The PDK used here is IHP SG13G2 with a modified .lib file: the timing, capacitance and power values were changed, while the .lef, .gds and wire RC files are unchanged. All results below are for the modified .lib, and differ from what the original PDK gives.

[src/rtl/hack_memory_controller.sv]
// Memory-side responder for the Hack CPU: serialises instruction fetch, data read and
// data write onto one fixed-latency single-port memory, holding the CPU until both are ready.
module hack_memory_controller #(
  parameter int unsigned MEM_LATENCY      = 1,
  parameter bit          SKIP_UNUSED_READ = 1'b1
) (
  input  logic        clock,
  input  logic        reset_n,
  input  logic [14:0] cpu_pc,
  input  logic [14:0] cpu_address_m,
  input  logic [15:0] cpu_out_m,
  input  logic        cpu_write_m,
  output logic [15:0] cpu_instruction,
  output logic [15:0] cpu_in_m,
  output logic        cpu_hold,
  output logic [15:0] mem_address,
  output logic        mem_read_en,
  output logic        mem_write_en,
  output logic [15:0] mem_wdata,
  input  logic [15:0] mem_rdata
);

  typedef enum logic [2:0] {
    StResetIdle,
    StIReq,
    StIWait,
    StDReq,
    StDWait,
    StExec
  } state_e;

  localparam logic [2:0] LatCount = 3'(MEM_LATENCY);

  state_e      state_q, state_d;
  logic [2:0]  cnt_q, cnt_d;
  logic [15:0] instr_q, instr_d;
  logic [15:0] data_q, data_d;
  logic        needs_m;

  // Only C-instructions with the a-bit set read M.
  assign needs_m = mem_rdata[15] & mem_rdata[12];

  always_comb begin
    state_d      = state_q;
    cnt_d        = cnt_q;
    instr_d      = instr_q;
    data_d       = data_q;
    mem_read_en  = 1'b0;
    mem_write_en = 1'b0;
    mem_address  = 16'h0000;
    mem_wdata    = 16'h0000;
    unique case (state_q)
      StResetIdle: state_d = StIReq;
      StIReq: begin
        mem_read_en = 1'b1;
        mem_address = {1'b1, cpu_pc};
        cnt_d       = LatCount;
        state_d     = StIWait;
      end
      StIWait: begin
        cnt_d = cnt_q - 3'd1;
        if (cnt_q == 3'd1) begin
          instr_d = mem_rdata;
          state_d = (needs_m || !SKIP_UNUSED_READ) ? StDReq : StExec;
        end
      end
      StDReq: begin
        mem_read_en = 1'b1;
        mem_address = {1'b0, cpu_address_m};
        cnt_d       = LatCount;
        state_d     = StDWait;
      end
      StDWait: begin
        cnt_d = cnt_q - 3'd1;
        if (cnt_q == 3'd1) begin
          data_d  = mem_rdata;
          state_d = StExec;
        end
      end
      StExec: begin
        // Commit the previous instruction's pending write on the edge ending EXEC.
        if (cpu_write_m) begin
          mem_write_en = 1'b1;
          mem_address  = {1'b0, cpu_address_m};
          mem_wdata    = cpu_out_m;
        end
        state_d = StIReq;
      end
      default: state_d = StResetIdle;
    endcase
  end

  always_ff @(posedge clock or negedge reset_n) begin
    if (!reset_n) begin
      state_q <= StResetIdle;
      cnt_q   <= 3'd0;
      instr_q <= 16'h0000;
      data_q  <= 16'h0000;
    end else begin
      state_q <= state_d;
      cnt_q   <= cnt_d;
      instr_q <= instr_d;
      data_q  <= data_d;
    end
  end

  assign cpu_hold        = (state_q != StExec);
  assign cpu_instruction = instr_q;
  // The data read happened before the pending write commits, so forward it.
  assign cpu_in_m        = (state_q == StExec && cpu_write_m) ? cpu_out_m : data_q;

endmodule
[config.mk]
export PLATFORM = ihp-sg13g2
export DESIGN_NAME = hack_memory_controller
export DESIGN_NICKNAME = d
export VERILOG_FILES = /design/src/rtl/hack_memory_controller.sv
export SDC_FILE = /design/constraint.sdc
export NUM_CORES = 1
export LEC_CHECK = 0
export ABC_CLOCK_PERIOD_IN_PS = 4200
export BUFFER_PORTS_ARGS = -buffer_cell sg13g2_buf_2
export CAP_MARGIN = 30
export CELL_PAD_IN_SITES_DETAIL_PLACEMENT = 1
export CELL_PAD_IN_SITES_GLOBAL_PLACEMENT = 2
export CORE_MARGIN = 20
export CORE_UTILIZATION = 31
export CTS_BUF_LIST = sg13g2_buf_8
export CTS_CLUSTER_DIAMETER = 150
export DETAILED_ROUTE_END_ITERATION = 7
export GPL_ROUTABILITY_DRIVEN = 0
export HOLD_SLACK_MARGIN = 0.12
export LIB_FILES = /design/modified/sg13g2_stdcell_typ_1p20V_25C.lib
export PLACE_DENSITY_LB_ADDON = 0.1
export SLEW_MARGIN = 20
export SYNTH_ARGS = -nofsm -noshare
export SYNTH_HDL_FRONTEND = slang
export SYNTH_SLANG_ARGS = --single-unit
[constraint.sdc]
create_clock -name clock -period 4.2 [get_ports clock]
set_input_delay 0 -clock clock [delete_from_list [all_inputs] [get_ports clock]]
set_output_delay 0 -clock clock [all_outputs]
set_load 0.02 [all_outputs]
[ihp-sg13g2_excerpts/config.mk]
# Some lines of ihp-sg13g2/config.mk
# The design's config.mk overrides what is set with ?=.
export DONT_USE_CELLS += \
sg13g2_lgcp_1 \
sg13g2_sighold \
sg13g2_slgcp_1 \
sg13g2_dfrbp_2
export CORE_MARGIN ?= 17.5
export PLACE_DENSITY ?= 0.65
export MIN_ROUTING_LAYER    ?= Metal2
export MAX_ROUTING_LAYER    ?= Metal5
[ihp-sg13g2_excerpts/tech.lef]
# Some lines of ihp-sg13g2/lef/sg13g2_tech.lef
LAYER Metal1
  TYPE ROUTING ;
  DIRECTION HORIZONTAL ;
  PITCH 0.42 ;
  WIDTH 0.16 ;
END Metal1
LAYER Metal2
  TYPE ROUTING ;
  DIRECTION VERTICAL ;
  PITCH 0.48 ;
  WIDTH 0.20 ;
END Metal2
LAYER Metal3
  TYPE ROUTING ;
  DIRECTION HORIZONTAL ;
  PITCH 0.42 ;
  WIDTH 0.20 ;
END Metal3
LAYER Metal4
  TYPE ROUTING ;
  DIRECTION VERTICAL ;
  PITCH 0.48 ;
  WIDTH 0.20 ;
END Metal4
LAYER Metal5
  TYPE ROUTING ;
  DIRECTION HORIZONTAL ;
  PITCH 0.42 ;
  WIDTH 0.20 ;
END Metal5
# Some lines of ihp-sg13g2/lef/sg13g2_stdcell.lef
SITE CoreSite
  CLASS CORE ;
  SIZE 0.48 BY 3.78 ;
END CoreSite
[ihp-sg13g2_excerpts/setRC.tcl]
# Some lines of ihp-sg13g2/setRC.tcl
# Resistance in kohm and capacitance in pF, per um of wire. Final timing uses extracted values instead.
set_layer_rc -layer Metal2 -resistance 2.53519E-03 -capacitance 1.69121E-04
set_layer_rc -layer Metal3 -resistance 1.54329E-03 -capacitance 1.82832E-04
set_layer_rc -layer Metal4 -resistance 6.31424E-04 -capacitance 1.66454E-04
set_layer_rc -layer Metal5 -resistance 6.84051E-04 -capacitance 8.57431E-05
set_wire_rc -signal -resistance 2.07259E-03 -capacitance 1.73072E-04
set_wire_rc -clock -resistance 2.48603E-03 -capacitance 1.44812E-04
[ihp-sg13g2_excerpts/modified/cells.lib]
/* modified .lib (not the original values) */
/* An excerpt, not the whole library; the values are the modified ones that the flow read. It holds,
   for a selection of cell families, the type with the most total area after synthesis of run 1. It
   also covers part of the worst setup path after synthesis of run 1. Some of that path's arcs have
   their delay table, with only the index points near the path's slews and loads. Where several
   tables fit an arc's edges, the slowest sets its delay; tables that set no delay on this path are
   left out. Further tables are examples, with their first few index points only. Everything else is
   left out. */
/* /design/modified/sg13g2_stdcell_typ_1p20V_25C.lib (modified) */
library (sg13g2_stdcell_typ_1p20V_25C) {
  delay_model : table_lookup;
  capacitive_load_unit (1,pf);
  leakage_power_unit : "1pW";
  time_unit : "1ns";
  voltage_unit : "1V";
  nom_voltage : 1.2;
  power_lut_template (POWER_7x7ds1) {
    variable_1 : input_transition_time;
    variable_2 : total_output_net_capacitance;
  }
  lu_table_template (TIMING_DELAY_7x7ds1) {
    variable_1 : input_net_transition;
    variable_2 : total_output_net_capacitance;
  }
  power_lut_template (passive_POWER_7x1ds1) {
    variable_1 : input_transition_time;
  }
  cell (sg13g2_a22oi_1) {
    area : 10.8486;
    cell_leakage_power : 166.638;
    pin (Y) {
      direction : "output";
      function : "!((A1*A2)+(B1*B2))";
      timing () {
        related_pin : "A1";
        timing_sense : negative_unate;
        timing_type : combinational;
        cell_rise (TIMING_DELAY_7x7ds1) {
          index_1 ("0.0186, 0.0966, 0.174");
          index_2 ("0.001, 0.0234");
          values ( \
            "0.081113, 0.278325", \
            "0.123042, 0.328284", \
            "0.147976, 0.369868" \
          );
        }
      }
    }
    pin (A1) {
      direction : "input";
      capacitance : 0.00288636;
      rise_capacitance : 0.00286493;
      fall_capacitance : 0.00290778;
    }
    pin (A2) {
      direction : "input";
      capacitance : 0.00287899;
      rise_capacitance : 0.00292677;
      fall_capacitance : 0.00283123;
    }
    pin (B1) {
      direction : "input";
      capacitance : 0.00282522;
      rise_capacitance : 0.0029528;
      fall_capacitance : 0.00269765;
    }
    pin (B2) {
      direction : "input";
      capacitance : 0.00280431;
      rise_capacitance : 0.00286327;
      fall_capacitance : 0.00274536;
    }
  }
  cell (sg13g2_and2_1) {
    area : 9.072;
    cell_leakage_power : 176.141;
    pin (X) {
      direction : "output";
      function : "(A*B)";
      timing () {
        related_pin : "A";
        timing_sense : positive_unate;
        timing_type : combinational;
        cell_rise (TIMING_DELAY_7x7ds1) {
          index_1 ("0.0186, 0.0966");
          index_2 ("0.001, 0.0234, 0.039");
          values ( \
            "0.079557, 0.162098, 0.214542", \
            "0.118185, 0.201894, 0.254246" \
          );
        }
      }
      internal_power () {
        related_pin : "B";
        rise_power (POWER_7x7ds1) {
          index_1 ("0.0186, 0.0966");
          index_2 ("0.001, 0.0234, 0.039");
          values ( \
            "0.00715165, 0.00751999, 0.00752215", \
            "0.00692602, 0.00725576, 0.00734392" \
          );
        }
      }
    }
    pin (A) {
      direction : "input";
      capacitance : 0.00244086;
      rise_capacitance : 0.0024426;
      fall_capacitance : 0.00243911;
    }
    pin (B) {
      direction : "input";
      capacitance : 0.00243468;
      rise_capacitance : 0.00248592;
      fall_capacitance : 0.00238343;
    }
  }
  cell (sg13g2_buf_2) {
    area : 9.072;
    cell_leakage_power : 150.682;
    pin (X) {
      direction : "output";
      function : "A";
    }
    pin (A) {
      direction : "input";
      capacitance : 0.00220018;
      rise_capacitance : 0.00223692;
      fall_capacitance : 0.00216344;
    }
  }
  cell (sg13g2_buf_8) {
    area : 23.5872;
    pin (X) {
      direction : "output";
      function : "A";
      timing () {
        related_pin : "A";
        timing_sense : positive_unate;
        timing_type : combinational;
        cell_rise (TIMING_DELAY_7x7ds1) {
          index_1 ("0.0186, 0.0966, 0.174, 0.3294, 0.6408");
          index_2 ("0.001, 0.1872");
          values ( \
            "0.079336, 0.18277", \
            "0.133023, 0.238127", \
            "0.167952, 0.275844", \
            "0.218458, 0.332688", \
            "0.288095, 0.415894" \
          );
        }
      }
    }
    pin (A) {
      direction : "input";
      capacitance : 0.00719526;
      rise_capacitance : 0.00731543;
      fall_capacitance : 0.00707508;
    }
  }
  cell (sg13g2_dfrbpq_1) {
    area : 48.9888;
    cell_leakage_power : 439.044;
    pin (Q) {
      direction : "output";
      function : "IQ";
      timing () {
        related_pin : "CLK";
        timing_sense : non_unate;
        timing_type : rising_edge;
        cell_rise (TIMING_DELAY_7x7ds1) {
          index_1 ("0.0186, 0.0966");
          index_2 ("0.001, 0.0234");
          values ( \
            "0.196953, 0.279161", \
            "0.244293, 0.327225" \
          );
        }
      }
    }
    pin (CLK) {
      direction : "input";
      capacitance : 0.00218805;
      rise_capacitance : 0.00234579;
      fall_capacitance : 0.00200402;
      internal_power () {
        rise_power (passive_POWER_7x1ds1) {
          index_1 ("0.0186, 0.0966, 0.174");
          values ( \
            "0.0140294, 0.0135388, 0.0135724" \
          );
        }
      }
    }
    pin (D) {
      direction : "input";
      capacitance : 0.0011215;
      rise_capacitance : 0.00111353;
      fall_capacitance : 0.00112948;
    }
    pin (RESET_B) {
      direction : "input";
      capacitance : 0.00401846;
      rise_capacitance : 0.00402631;
      fall_capacitance : 0.00401192;
    }
    ff (IQ,IQN) {
      clear : "RESET_B'";
      clocked_on : "CLK";
      next_state : "D";
    }
  }
  cell (sg13g2_inv_1) {
    area : 5.4432;
    cell_leakage_power : 107.735;
    pin (Y) {
      direction : "output";
      function : "!(A)";
      timing () {
        related_pin : "A";
        timing_sense : negative_unate;
        timing_type : combinational;
        cell_rise (TIMING_DELAY_7x7ds1) {
          index_1 ("0.0186, 0.0966, 0.174");
          index_2 ("0.001, 0.0234");
          values ( \
            "0.0197421, 0.081501", \
            "0.0382401, 0.122284", \
            "0.0474809, 0.154589" \
          );
        }
      }
    }
    pin (A) {
      direction : "input";
      capacitance : 0.00349829;
      rise_capacitance : 0.00356142;
      fall_capacitance : 0.00343517;
    }
  }
  cell (sg13g2_mux2_1) {
    area : 18.144;
    cell_leakage_power : 221.705;
    pin (X) {
      direction : "output";
      function : "(!S*A0)+(S*A1)";
      timing () {
        related_pin : "S";
        timing_sense : negative_unate;
        timing_type : combinational;
        when : "(A0 * !A1)";
        cell_fall (TIMING_DELAY_7x7ds1) {
          index_1 ("0.0186, 0.0966");
          index_2 ("0.001, 0.0234, 0.039");
          values ( \
            "0.227315, 0.335682, 0.39493", \
            "0.282067, 0.390315, 0.449763" \
          );
        }
      }
      internal_power () {
        related_pin : "S";
        rise_power (POWER_7x7ds1) {
          index_1 ("0.0186, 0.0966");
          index_2 ("0.001, 0.0234, 0.039");
          values ( \
            "0.0125259, 0.0130512, 0.0130891", \
            "0.0123999, 0.0128985, 0.0129791" \
          );
        }
      }
    }
    pin (A0) {
      direction : "input";
      capacitance : 0.00247469;
      rise_capacitance : 0.00251248;
      fall_capacitance : 0.00243689;
    }
    pin (A1) {
      direction : "input";
      capacitance : 0.0025673;
      rise_capacitance : 0.00260494;
      fall_capacitance : 0.00252966;
    }
    pin (S) {
      direction : "input";
      capacitance : 0.00449478;
      rise_capacitance : 0.00453597;
      fall_capacitance : 0.00445359;
    }
  }
  cell (sg13g2_nand2_1) {
    area : 7.2576;
    cell_leakage_power : 90.9951;
    pin (Y) {
      direction : "output";
      function : "!(A*B)";
    }
    pin (A) {
      direction : "input";
      capacitance : 0.00227988;
      rise_capacitance : 0.00231284;
      fall_capacitance : 0.00224693;
    }
    pin (B) {
      direction : "input";
      capacitance : 0.00235271;
      rise_capacitance : 0.00244586;
      fall_capacitance : 0.00225956;
    }
  }
  cell (sg13g2_nand2_2) {
    area : 10.8864;
    pin (Y) {
      direction : "output";
      function : "!(A*B)";
      timing () {
        related_pin : "B";
        timing_sense : negative_unate;
        timing_type : combinational;
        cell_fall (TIMING_DELAY_7x7ds1) {
          index_1 ("0.0186, 0.0966");
          index_2 ("0.001, 0.0468");
          values ( \
            "0.0583593, 0.231742", \
            "0.0997986, 0.296066" \
          );
        }
      }
    }
    pin (A) {
      direction : "input";
      capacitance : 0.00441738;
      rise_capacitance : 0.00449053;
      fall_capacitance : 0.00434423;
    }
    pin (B) {
      direction : "input";
      capacitance : 0.00451337;
      rise_capacitance : 0.00470232;
      fall_capacitance : 0.00432442;
    }
  }
  cell (sg13g2_nor2_1) {
    area : 7.2576;
    cell_leakage_power : 87.8989;
    pin (Y) {
      direction : "output";
      function : "!(A+B)";
    }
    pin (A) {
      direction : "input";
      capacitance : 0.00370963;
      rise_capacitance : 0.00367486;
      fall_capacitance : 0.0037444;
    }
    pin (B) {
      direction : "input";
      capacitance : 0.00356125;
      rise_capacitance : 0.00365118;
      fall_capacitance : 0.00347131;
    }
  }
  cell (sg13g2_nor2_2) {
    area : 10.8864;
    pin (Y) {
      direction : "output";
      function : "!(A+B)";
      timing () {
        related_pin : "B";
        timing_sense : negative_unate;
        timing_type : combinational;
        cell_rise (TIMING_DELAY_7x7ds1) {
          index_1 ("0.0186, 0.0966");
          index_2 ("0.0234, 0.039");
          values ( \
            "0.16586, 0.242108", \
            "0.222514, 0.300475" \
          );
        }
      }
    }
    pin (A) {
      direction : "input";
      capacitance : 0.00708005;
      rise_capacitance : 0.00702427;
      fall_capacitance : 0.00713583;
    }
    pin (B) {
      direction : "input";
      capacitance : 0.00683727;
      rise_capacitance : 0.00701637;
      fall_capacitance : 0.00665816;
    }
  }
  cell (sg13g2_o21ai_1) {
    area : 9.072;
    cell_leakage_power : 110.177;
    pin (Y) {
      direction : "output";
      function : "!((A1+A2)*B1)";
      timing () {
        related_pin : "A1";
        timing_sense : negative_unate;
        timing_type : combinational;
        cell_rise (TIMING_DELAY_7x7ds1) {
          index_1 ("0.0186, 0.0966, 0.174");
          index_2 ("0.001, 0.0234");
          values ( \
            "0.0675099, 0.225863", \
            "0.0963018, 0.258592", \
            "0.115023, 0.286603" \
          );
        }
      }
    }
    pin (A1) {
      direction : "input";
      capacitance : 0.00310183;
      rise_capacitance : 0.00318705;
      fall_capacitance : 0.00301661;
    }
    pin (A2) {
      direction : "input";
      capacitance : 0.00307335;
      rise_capacitance : 0.00324534;
      fall_capacitance : 0.00290137;
    }
    pin (B1) {
      direction : "input";
      capacitance : 0.00295286;
      rise_capacitance : 0.00303565;
      fall_capacitance : 0.00287007;
    }
  }
  cell (sg13g2_or2_1) {
    area : 9.072;
    cell_leakage_power : 181.534;
    pin (X) {
      direction : "output";
      function : "(A+B)";
      timing () {
        related_pin : "A";
        timing_sense : positive_unate;
        timing_type : combinational;
        cell_rise (TIMING_DELAY_7x7ds1) {
          index_1 ("0.0186, 0.0966, 0.174");
          index_2 ("0.001, 0.0234");
          values ( \
            "0.0901867, 0.195746", \
            "0.149649, 0.256045", \
            "0.187995, 0.295782" \
          );
        }
      }
    }
    pin (A) {
      direction : "input";
      capacitance : 0.00195031;
      rise_capacitance : 0.00194285;
      fall_capacitance : 0.00195777;
    }
    pin (B) {
      direction : "input";
      capacitance : 0.00181472;
      rise_capacitance : 0.00185568;
      fall_capacitance : 0.00177376;
    }
  }
}
Results with the modified .lib:
Word-level counts from Yosys, hierarchy flattened. Cells that the tools add are included.

Register bits: 38. Memory bits (read-only): 0. Memories: 0. Latch bits: 0. RAM bits: 0. Logic and storage cells: 37.

Reduce and logical (&&, ||, !) cells: 9. Shift-type cells: 0. Bitwise operators: 1. Order comparisons: 0. Equality and inequality tests: 9. Multipliers: 0. Muxes and demuxes: 13. Div/mod/pow operators: 0. Add/sub/neg operators: 1.

Operator list (count): $mux W16 (3); $pmux W16 S3 (1); $mux W15 (1); $pmux W3 S5 (1); $mux W3 (3); $eq A3 B1 Y1 const B (2); $eq A3 B2 Y1 const B (2); $eq A3 B3 Y1 const B (2); $pmux W3 S2 (1); $reduce_and A2 Y1 (3); $reduce_or A2 Y1 (3); $ne A2 B2 Y1 const B (2); $logic_not A3 Y1 (1); $mux W1 (3); $ne A3 B3 Y1 const B (1); $sub A3 B1 Y3 const B (1); $reduce_bool A2 Y1 (1); $and A1 B1 Y1 (1); $logic_and A1 B1 Y1 (1).

Logic depth before layout (Yosys ltp). Gate-level depths: netlist of run 1.

Word-level depth: 4. Mapped depth: 7. Gate-level depth less buffers: 4.

Least setup slack after synthesis of run 1. No wires, ideal clock.

Path kind: register -> register. From: reg state_q[2]. To: reg data_q[10]. Arrival time: 1.384 ns. Clock period less this slack: 1.546 ns. Stages on the path, launching flop included: 7. Setup slack: 2.654 ns. Path through: dfrbpq_1 buf_8 nor2b_2 nand2_2 nor2_2 buf_8 mux2_1.

Word-level cells in the longest chain between the ends: 2.

Ends and longest elaborated chain: start: declaration (RTL line 34) `state_e state_q, state_d;`; start signal: assignment (RTL line 95) `state_q <= StResetIdle;`; start signal: assignment (RTL line 100) `state_q <= state_d;`; $eq A3 B3 Y1 (RTL line 52) `unique case (state_q)`; $reduce_and A2 Y1 (no source line); end signal: assignment (RTL line 103) `data_q <= data_d;`; end: declaration (RTL line 37) `logic [15:0] data_q, data_d;`.

No other way between the ends. A chain may end at the register's enable or synchronous reset.

Worst setup path after layout of run 1.
From: reg state_q[1]. To: out cpu_in_m[13].

Word-level cells in the longest chain between the ends: 3.

Ends and longest elaborated chain: $eq A3 B3 Y1 (RTL line 110) `assign cpu_in_m = (state_q == StExec && cpu_write_m) ? cpu_out_m : data_q;`; $logic_and A1 B1 Y1 (RTL line 110); $mux W16 (RTL line 110); end: declaration (RTL line 14) `output logic [15:0] cpu_in_m,`.

No other way between the ends.

Use of the excerpt's cells after synthesis of run 1.
Cells by type: dfrbpq_1 (count 38, total area 1861.6 µm²); mux2_1 (count 50, total area 907.2 µm²); and2_1 (count 19, total area 172.4 µm²); a22oi_1 (count 15, total area 162.7 µm²); inv_1 (count 17, total area 92.5 µm²); buf_2 (count 8, total area 72.6 µm²); buf_8 (count 3, total area 70.8 µm²); o21ai_1 (count 5, total area 45.4 µm²); nor2_1 (count 6, total area 43.5 µm²); nand2_1 (count 5, total area 36.3 µm²); nand2_2 (count 2, total area 21.8 µm²); nor2_2 (count 1, total area 10.9 µm²); or2_1 (count 1, total area 9.1 µm²); other types (15) (count 25, total area 275.8 µm²); total (count 195, total area 3782.5 µm²).

Worst setup path after synthesis of run 1, arc by arc. No wires, ideal clock.

Path kind: register -> register. Launch clock arrival: 0.0000 ns.

Arcs: dfrbpq_1 (arc CLK -> Q, edge in and out rise -> rise, input transition 0.0000 ns, fanout 1, load 0.0073 pF, cell delay 0.2088 ns, output arrival 0.2088 ns); buf_8 (arc A -> X, edge in and out rise -> rise, input transition 0.0522 ns, fanout 7, load 0.0195 pF, cell delay 0.1128 ns, output arrival 0.3216 ns); nor2b_2 (arc B_N -> Y, edge in and out rise -> rise, input transition 0.0352 ns, fanout 2, load 0.0075 pF, cell delay 0.1770 ns, output arrival 0.4986 ns); nand2_2 (arc B -> Y, edge in and out rise -> fall, input transition 0.0883 ns, fanout 2, load 0.0095 pF, cell delay 0.1315 ns, output arrival 0.6301 ns); nor2_2 (arc B -> Y, edge in and out fall -> rise, input transition 0.0820 ns, fanout 7, load 0.0345 pF, cell delay 0.2673 ns, output arrival 0.8974 ns); buf_8 (arc A -> X, edge in and out rise -> rise, input transition 0.2698 ns, fanout 10, load 0.0454 pF, cell delay 0.2257 ns, output arrival 1.1231 ns); mux2_1 (arc S -> X, edge in and out rise -> fall, input transition 0.0658 ns, fanout 1, load 0.0011 pF, cell delay 0.2610 ns, output arrival 1.3842 ns).

Arrival time: 1.3842 ns. Required time: 4.0383 ns. Setup slack: 2.6542 ns.

Results with the modified .lib:
==> results of run 1 <==
[state kept, by name (all words and copies together), names as in the netlist]
signal and count:
cpu_instruction 16, data_q 16, cnt_q 3, state_q 3
[power by group through the flow]
stage | Sequential [mW] | Clock [mW] | Combinational (mW)
after floorplan | 1.03 | 0 | 0.501
after global placement | 1.01 | 0 | 0.825
after detailed placement | 1.01 | 0 | 0.825
after CTS | 1.00 | 0.291 | 0.841
after global routing | 1.01 | 0.307 | 0.893
final | 0.997 | 0.286 | 0.830
[per-layer routing]
layer | routed length (microns) | up-vias | global-route usage | part of all wire
Metal1 | - | 1039 | - | -
Metal2 | 5489 | 897 | 0.1552 | 0.50
Metal3 | 5392 | 9 | 0.1132 | 0.49
Metal4 | 80 | 0 | 0 | 0.0073
Metal5 | 0 | - | 0 | 0
[cells in the final DEF (no fill, tap or decap), drive strengths merged]
| cell | count |
|---|---|
| dlygate4sd3 | 17 |
| or2 | 1 |
| nor3 | 2 |
| a221oi | 4 |
| inv | 20 |
| nand2b | 2 |
| a21oi | 4 |
| buf | 161 |
| nand3 | 1 |
| and2 | 19 |
| a21o | 1 |
| mux2 | 50 |
| nand3b | 1 |
| a22oi | 15 |
| nor2b | 3 |
| nor2 | 7 |
| nor4 | 1 |
| and3 | 1 |
| o21ai | 5 |
| nand2 | 7 |
| dfrbpq | 38 |
[worst register-to-register path: stages (launching register included)]
cell and delay, ns:
dfrbpq_1 0.29, nor2_1 0.20, and2_1 0.18, nand3_1 0.59, buf_1 0.39, buf_1 0.26
mux2_1 0.28
[kinds of logic (layout without fill, tap and decap cells)]
logic type | Yosys count | after routing | synth area share
multiplexers | 50 | 50 | 0.2398
AND/OR/NAND/NOR | 45 | 45 | 0.1075
flip-flops | 38 | 38 | 0.4922
buffers and inverters | 33 | 198 | 0.07579
AO/OA/AOI/OAI | 29 | 29 | 0.08475
[path summary, 6_finish.rpt]
kind                                     startpoint                   to  slack [ns]  depth (start not counted)
worst max-delay path                     state_q[1]         cpu_in_m[13]        1.82                          7
worst min-delay path                   cpu_out_m[6]         mem_wdata[6]        0.30                          3
worst max register to register             cnt_q[1]   cpu_instruction[4]        1.86                          6
worst min register to register  cpu_instruction[10]  cpu_instruction[10]        0.45                          1
max in group asynchronous                   reset_n  cpu_instruction[14]        2.85                          4
min in group asynchronous                   reset_n           data_q[10]        0.60                          2
[metrics by stage]
| stage | utilization | power (mW) | setup slack [ns] | std cells |
|---|---|---|---|---|
| 6_report | 0.4674 | 2.114 | 1.823 | 360 |
| 5_1_grt | 0.4674 | 2.214 | 1.535 | 360 |
| 4_1_cts | 0.4674 | 2.135 | 1.742 | 360 |
| 3_5_place_dp | 0.4244 | 1.835 | 1.823 | 332 |
| 3_3_place_gp | 0.4244 | 1.833 | 1.945 | 332 |
| 2_1_floorplan | - | 1.530 | 2.654 | 195 |
[layout make-up]
cell class                 instances  area (sq um)  area share
clock inverter                     2         10.89    0.002002
multi-input combinational        124          1635      0.3006
inverter                          18         99.79     0.01835
timing repair buffer             169          1618      0.2976
clock buffer                       9         212.3     0.03904
sequential                        38          1862      0.3423
==> flow_summary.json, run 1 <==
{
  "slowest_delay_ns": 0.35,
  "syn_area_sq_um": 3783,
  "nets": 425,
  "hold_viol": 0,
  "yosysMostFrequentCell": "mux2_1",
  "clockBufferDepth": 2,
  "core_sq_um": 11630,
  "tritoncts": "done",
  "required_ns": 4.20,
  "yosysWarningCount": 1,
  "synth_common_cells": "50 x mux2_1, 38 x dfrbpq_1, 19 x and2_1",
  "grt_max_degree": 9,
  "worst_clock_skew_ns": 0.004720,
  "antenna_cells": 0,
  "drc": 0,
  "fin_area_sq_um": 5438,
  "vias": 1945,
  "peakVddDrop_mv": 8.269,
  "hold_path_class": "input port to output pin",
  "startpoint_type": "register",
  "synth_area_leader_cell": "dfrbpq_1",
  "power_frac_comb": 0.393,
  "synthFlopType": "dfrbpq_1",
  "ios": 132,
  "taps": 0,
  "path_cells": "buf_1, nor2b_1, and3_1, buf_1, buf_1, mux2_1, buf_2",
  "synthCells": 195,
  "drt_iter0_drc": 80,
  "pwr-share-seq": 0.472,
  "cts_resized": 0,
  "die_area_sq_um": 22640,
  "tightest_slew_ns": 0.6685,
  "cts_hold_buffers": 17,
  "grt_pass1_wl_microns": 15860,
  "crit_type": "register to output pin",
  "initial_core_util": 0.3252,
  "root_buffer": "buf_8",
  "dr.pass1.iters": 4,
  "p_switching_mw": 0.5278,
  "grt_pass1_vias": 2141,
  "period_share": 0.5660,
  "path_clk_slew_ns": 0.04,
  "max_slew_margin": 0.7334,
  "area_growth_syn_to_layout_pct": 43.74,
  "path_buf_inv": 4,
  "track_usage": 0.06598,
  "vias_per_cell": 5.403,
  "cts.htree.levels": 3,
  "overflow": 0,
  "fmax_ghz": 0.4207,
  "synth_top_area_share": 0.4922,
  "synthTopCellsByArea": "dfrbpq_1 49%, mux2_1 24%, and2_1 4.6%",
  "cp_top_family": "buffers and inverters",
  "dpl_cell_area_sq_um": 4937,
  "synth_area_per_cell_sq_um": 19.40,
  "synth_seq_area_share": 0.4922,
  "clkPwrFrac": 0.135,
  "cp_max_fo": 8,
  "ys_types": 28,
  "die_w_microns": 150.5,
  "cts_buffers": 9,
  "antenna_found_initial": 0,
  "rsz0062_at_grt": "no",
  "dpl.hpwl_microns": 9015,
  "cts.sinks": 38,
  "setup_viol": 0,
  "intPower_mw": 1.585,
  "drv_fanout": 0,
  "slew_viol_final": 0,
  "status": "complete, no violations",
  "powerDensity_nw_per_um2": 388.7,
  "postCtsSetupBuffers": 0,
  "power.share.switching": 0.2497,
  "wl_per_cell_microns": 30.45,
  "rows": 28,
  "arrival_ns": 2.38,
  "slowest_stage": "and3_1",
  "maxCapViolations": 0,
  "n_fill_cell": 802,
  "leakagePower_nw": 593.2,
  "post-route-min-period_ns": 2.377,
  "crit_path_frequent_cell": "buf_1",
  "drive_gt1_frac": 0.4056,
  "crit_path_end_kind": "output pin",
  "clock_latency_ns": 0.25,
  "die_y_microns": 150.5,
  "synth_seq_cells": 38,
  "finalSetupTns_ns": 0,
  "portBuffers": 131,
  "wirelength_microns": 10960,
  "hold_ws_ns": 0.2959,
  "syn_nets": 260,
  "antenna_left": 0
}
(Power assumes the default switching activity.)
==> run 2, diff against run 1 <==
ABC_CLOCK_PERIOD_IN_PS = 2400   (was 4200)
CORE_UTILIZATION = 29   (was 31)
clock period = 2.4 ns   (was 4.2 ns; I/O delays follow)
Results with the modified .lib:
==> run 2 against run 1 <==
Against the previous run:
- sequential share of layout area decreased by 0.23 points
- first-iteration DRC count is 38% lower
- die area rose by 5.0%
- critical path depth fell by 1
- non-clock buffer count increased by 5
- worst hold slack improved by 0.0012 ns
- routed wire length decreased by 1.5%
- via count is 1.2% lower
- power grew 75%
- combinational power grew 75%
- largest power group unchanged
==> flow_summary.json, run 2 (synthesis gave the netlist of run 1 again) <==
{
  "cts_resized": 0,
  "layout_commonest_cell": "buf_2",
  "tightest_slew_ns": 0.3760,
  "hold_viol": 0,
  "grt_pass1_vias": 2190,
  "maxCapViolations": 0,
  "post-place-ws_ns": 0.5205,
  "grt_pass1_wl_microns": 15860,
  "n_fill_cell": 875,
  "startpoint_type": "register",
  "post-route-min-period_ns": 2.081,
  "die_w_microns": 154.2,
  "die_area_sq_um": 23780,
  "wl_per_cell_microns": 29.60,
  "arrival_ns": 2.08,
  "slew_viol_final": 0,
  "cts.htree.levels": 3,
  "crit_path_end_kind": "output pin",
  "ios": 132,
  "wirelength_microns": 10800,
  "fin_util": 0.4390,
  "tritoncts": "done",
  "setup_viol": 0,
  "r2r-end": "data_q[7]",
  "r2r_slack_ns": 0.56,
  "leakagePower_nw": 675.8,
  "grt_max_degree": 9,
  "hold_path_class": "input port to output pin",
  "taps": 0,
  "antenna_found_initial": 0,
  "reg2regPathDepth": 6,
  "min_to": "mem_wdata[12]",
  "worst_clock_skew_ns": 0.003104,
  "nets": 430,
  "antenna_cells": 0,
  "fmax_ghz": 0.4805,
  "vias": 1922,
  "status": "complete, no violations",
  "drt_iter0_drc": 50,
  "root_buffer": "buf_8",
  "crit_type": "register to output pin",
  "cts.sinks": 38,
  "rows": 29,
  "path_clk_slew_ns": 0.04,
  "dr.pass1.iters": 4,
  "drv_fanout": 0,
  "track_usage": 0.06073,
  "drc": 0,
  "rsz0062_at_grt": "no",
  "dpl.hpwl_microns": 9013,
  "peakVddDrop_mv": 5.932,
  "cp_max_fo": 8,
  "powerDensity_nw_per_um2": 676.5,
  "initial_core_util": 0.3034,
  "overflow": 0,
  "timing.final.ws_setup_ns": 0.3188,
  "clock_latency_ns": 0.24,
  "area_growth_syn_to_layout_pct": 44.70,
  "regToRegStartpoint": "state_q[0]",
  "finalSetupTns_ns": 0,
  "period_share": 0.8672,
  "clockBufferDepth": 2,
  "core_sq_um": 12470,
  "vias_per_cell": 5.266,
  "portBuffers": 131,
  "drive_gt1_frac": 0.4000,
  "required_ns": 2.40,
  "holdPathStages": 3,
  "die_y_microns": 154.2,
  "cts_buffers": 9,
  "worstHoldStart": "cpu_out_m[12]",
  "antenna_left": 0,
  "final_cell_mix": "131 x buf_2, 50 x mux2_1, 38 x dfrbpq_1",
  "max_slew_margin": 0.8500
}
-- run 2: how the worst max path moves through the flow --
stage	start	endpoint	slack [ns]	cells past startpoint
floorplan	state_q[2]	data_q[10]	0.85	6
global placement	state_q[0]	cpu_in_m[4]	0.55	6
detailed placement	state_q[0]	cpu_in_m[4]	0.52	6
CTS	state_q[0]	cpu_in_m[4]	0.24	6
global route	state_q[0]	cpu_in_m[4]	0.09	6
finish	state_q[0]	cpu_in_m[4]	0.32	6
-- run 2: per-layer routing --
| layer | up-vias | track usage | routed length [microns] |
|---|---|---|---|
| Metal5 | - | 0 | 0 |
| Metal2 | 869 | 0.1497 | 5736 |
| Metal1 | 1047 | - | - |
| Metal4 | 0 | 0 | 30 |
| Metal3 | 6 | 0.09912 | 5035 |
-- run 2: final cells by class --
| cell class | instances | area, sq um | share of cell area |
|---|---|---|---|
| Clock buffer | 9 | 212.3 | 0.03878 |
| Timing Repair Buffer | 174 | 1655 | 0.3023 |
| Inverter | 18 | 99.79 | 0.01823 |
| Clock inverter | 2 | 10.89 | 0.001989 |
| Multi-Input combinational cell | 124 | 1635 | 0.2986 |
| Sequential cell | 38 | 1862 | 0.3401 |
-- run 2: repair_timing --
item                      in CTS  in global routing
setup buffers                  0                  0
hold buffers                  17                  0
hold endpoints to repair      36                  0
-- run 2: metrics by stage --
stage | instances | area, sq um | power (mW) | hold slack [ns]
2_1_floorplan | 195 | 3783 | 2.677 | 0.1146
3_3_place_gp | 337 | 4973 | 3.213 | 0.2969
3_5_place_dp | 337 | 4973 | 3.218 | 0.2983
4_1_cts | 365 | 5474 | 3.744 | 0.2998
5_1_grt | 365 | 5474 | 3.879 | 0.3094
6_report | 365 | 5474 | 3.703 | 0.2971
-- run 2: critical path: stages, from the launching register on --
cell and delay, ns:
dfrbpq_1 0.24, nor2b_1 0.28, and3_1 0.36, buf_1 0.31, buf_1 0.20, mux2_1 0.28
buf_2 0.16
-- run 2: power breakdown --
part / internal [mW] / switching (mW) / total, mW
combinational: 0.790 / 0.662 / 1.45
clock: 0.352 / 0.147 / 0.499
sequential: 1.63 / 0.117 / 1.75
==> run 3, diff against run 2 <==
--- a/config.mk
+++ b/config.mk
@@ -7,2 +7,3 @@
 export LEC_CHECK = 0
+export ABC_AREA = 1
 export ABC_CLOCK_PERIOD_IN_PS = 2400
@@ -10,6 +11,6 @@
 export CAP_MARGIN = 30
-export CELL_PAD_IN_SITES_DETAIL_PLACEMENT = 1
-export CELL_PAD_IN_SITES_GLOBAL_PLACEMENT = 2
+export CELL_PAD_IN_SITES_DETAIL_PLACEMENT = 0
+export CELL_PAD_IN_SITES_GLOBAL_PLACEMENT = 1
 export CORE_MARGIN = 20
-export CORE_UTILIZATION = 29
+export CORE_UTILIZATION = 34
 export CTS_BUF_LIST = sg13g2_buf_8
--- a/constraint.sdc
+++ b/constraint.sdc
@@ -3,2 +3,2 @@
 set_output_delay 0 -clock clock [all_outputs]
-set_load 0.02 [all_outputs]
+set_load 0.01 [all_outputs]
Results with the modified .lib:
==> run 3 against run 2 <==
Against the previous run:
- setup slack lost 0.013 ns
- combinational power shrank 19%
- sequential cell count did not move
- clock power about the same
- non-clock buffer count increased by 1
- first-iteration DRC count is 42% higher
- die area decreased by 7.4%
- critical endpoint is now mem_wdata[13]
- critical path type unchanged
- clock skew shrank 0.00051 ns
- global-route usage increased by 0.53 points
- sequential power is essentially flat
==> flow_summary.json, run 3 <==
{
  "status": "complete, no violations",
  "drt_iter0_drc": 71,
  "antenna_found_initial": 0,
  "nets": 544,
  "dpl.hpwl_microns": 8700,
  "period_share": 0.8726,
  "path_buf_inv": 6,
  "cts_buffers": 9,
  "ys_types": 16,
  "n_fill_cell": 669,
  "crit_path_end_kind": "output pin",
  "cp_top_family": "buffers and inverters",
  "setup_viol": 0,
  "synth_seq_cells": 38,
  "cts.htree.levels": 3,
  "portBuffers": 131,
  "multi_input_area_sq_um": 1508,
  "antenna_left": 0,
  "overflow": 0,
  "grt_max_degree": 9,
  "synthMuxAreaShare": 0,
  "required_ns": 2.40,
  "cp_max_fo": 8,
  "initial_core_util": 0.3623,
  "ios": 132,
  "yosysMostFrequentCell": "o21ai_1",
  "die_w_microns": 148.4,
  "path_cells": "inv_1, nor2_1, nand3_1, buf_2, buf_1, buf_1, buf_1, nor2_1, buf_2",
  "root_buffer": "buf_8",
  "leakagePower_nw": 548.6,
  "synth_seq_area_share": 0.4662,
  "synth_area_leader_cell": "dfrbpq_1",
  "cts_resized": 0,
  "drive_gt1_frac": 0.3361,
  "arrival_ns": 2.09,
  "post-route-min-period_ns": 2.094,
  "die_area_sq_um": 22020,
  "synth_comb_area_leader": "simple AND/OR/NAND/NOR gates",
  "slowest_delay_ns": 0.27,
  "max_slew_margin": 0.8473,
  "dr.pass1.iters": 4,
  "slew_viol_final": 0,
  "slowest_stage": "dfrbpq_1",
  "layout_commonest_cell": "buf_2",
  "grt_pass1_wl_microns": 15760,
  "instances_no_fill": 479,
  "hold_path_class": "input port to output pin",
  "tritoncts": "done",
  "syn_nets": 372,
  "rsz0062_at_grt": "no",
  "powerDensity_nw_per_um2": 598.5,
  "rows": 27,
  "reg2regPathDepth": 5,
  "tightest_slew_ns": 0.3830,
  "cts.sinks": 38,
  "maxCapViolations": 0,
  "regArea_sq_um": 1862,
  "synthFlopType": "dfrbpq_1",
  "synth_area_per_cell_sq_um": 13.01,
  "synthTopCellsByArea": "dfrbpq_1 47%, o21ai_1 17%, nand2_1 10%",
  "synthCells": 307,
  "path_clk_slew_ns": 0.04,
  "core_sq_um": 11020,
  "finalSetupTns_ns": 0,
  "dp_cells": 450,
  "vias": 2288,
  "drc": 0,
  "drv_fanout": 0,
  "peakVddDrop_mv": 6.764,
  "final_cell_mix": "134 x buf_2, 77 x inv_1, 76 x o21ai_1",
  "crit_path_frequent_cell": "buf_1",
  "holdPathStages": 4,
  "wirelength_microns": 10510,
  "hold_viol": 0,
  "synth_top_area_share": 0.4662,
  "yosysWarningCount": 1,
  "taps": 0,
  "wl_per_cell_microns": 21.94,
  "fmax_ghz": 0.4775,
  "syn_area_sq_um": 3993,
  "worst_clock_skew_ns": 0.002590,
  "vias_per_cell": 4.777,
  "synth_compound_area_frac": 0.1726,
  "grt_pass1_vias": 2494,
  "cp_num_cells": 9,
  "synth_common_cells": "76 x o21ai_1, 75 x inv_1, 57 x nand2_1",
  "synthSimpleGateAreaFrac": 0.2013,
  "clock_latency_ns": 0.25,
  "antenna_cells": 0,
  "clockBufferDepth": 2,
  "crit_type": "register to output pin",
  "die_y_microns": 148.4,
  "area_growth_syn_to_layout_pct": 42.48,
  "startpoint_type": "register",
  "yosys.area_share.xor_xnor": 0.003635,
  "track_usage": 0.06601
}
[run 3: cell types whose count changed in the layout (fill, tap and decap cells not counted), moves of 3 or more]
cell / previous run / this run
o21ai_1: 5 / 76
inv_1: 19 / 77
nand2_1: 5 / 57
mux2_1: 50 / 0
and2_1: 19 / 0
a22oi_1: 15 / 0
nor2_1: 6 / 21
nand2_2: 2 / 14
a221oi_1: 4 / 0
nand3_1: 1 / 5
a21oi_1: 3 / 0
buf_2: 131 / 134
[run 3: where the power goes]
part | internal (mW) | switching, mW
Sequential | 1.63 | 0.107
Combinational | 0.570 | 0.599
Clock | 0.352 | 0.145
Total | 2.55 | 0.852
[run 3: area by class of cell]
cell class | instances | area share
clock inverters | 2 | 0.001913
clock buffers | 9 | 0.03731
repair buffers | 175 | 0.2930
multi-input cells | 178 | 0.2650
flip-flops and latches | 38 | 0.3272
inverters | 77 | 0.07557
[run 3: worst paths after layout]
check                                 start                   to  slack [ns]
min                        cpu_address_m[1]       mem_address[1]        0.29
min reg2reg                      data_q[15]           data_q[15]        0.35
max                              state_q[2]        mem_wdata[13]        0.31
max in group asynchronous           reset_n  cpu_instruction[13]        1.08
max reg2reg                        cnt_q[0]   cpu_instruction[7]        0.58
min in group asynchronous           reset_n             cnt_q[0]        0.62
[run 3: per-layer routing]
metal   vias to the layer above  GRT usage  routed length [microns]
Metal1                     1301          -                        -
Metal2                      976     0.1454                     4916
Metal3                       11     0.1210                     5532
Metal4                        0          0                       59
Metal5                        -          0                        0
[run 3: cells by family (layout without fill, tap and decap cells)]
family | after synthesis | after routing
xor gates and xnor gates | 1 | 1
AOI/OAI and AO/OA | 76 | 76
and+or+nand+nor | 101 | 101
DFF | 38 | 38
buffers and inverters | 91 | 263
[run 3: per-stage QoR]
stage / utilization / instance area (sq um) / total power [mW] / worst slack [ns] / hold WS (ns)
after floorplan: - / 3993 / 2.352 / 0.9443 / 0.1055
after global placement: 0.4700 / 5180 / 2.911 / 0.5241 / 0.2442
final: 0.5162 / 5690 / 3.405 / 0.3057 / 0.2873
after CTS: 0.5154 / 5681 / 3.435 / 0.2138 / 0.2880
after detailed placement: 0.4700 / 5180 / 2.908 / 0.4893 / 0.2477
after global routing: 0.5162 / 5690 / 3.595 / 0.06684 / 0.3020
[run 3: tightest hold or removal path, stage by stage]
cell	delay [ns]
buf_2	0.08
inv_1	0.03
o21ai_1	0.06
buf_2	0.12
[run 3: what timing repair did]
item,in CTS,in global routing
hold buffers,17,0
hold endpoints to repair,38,0
endpoints found under the setup margin,0,1
setup buffers,0,1
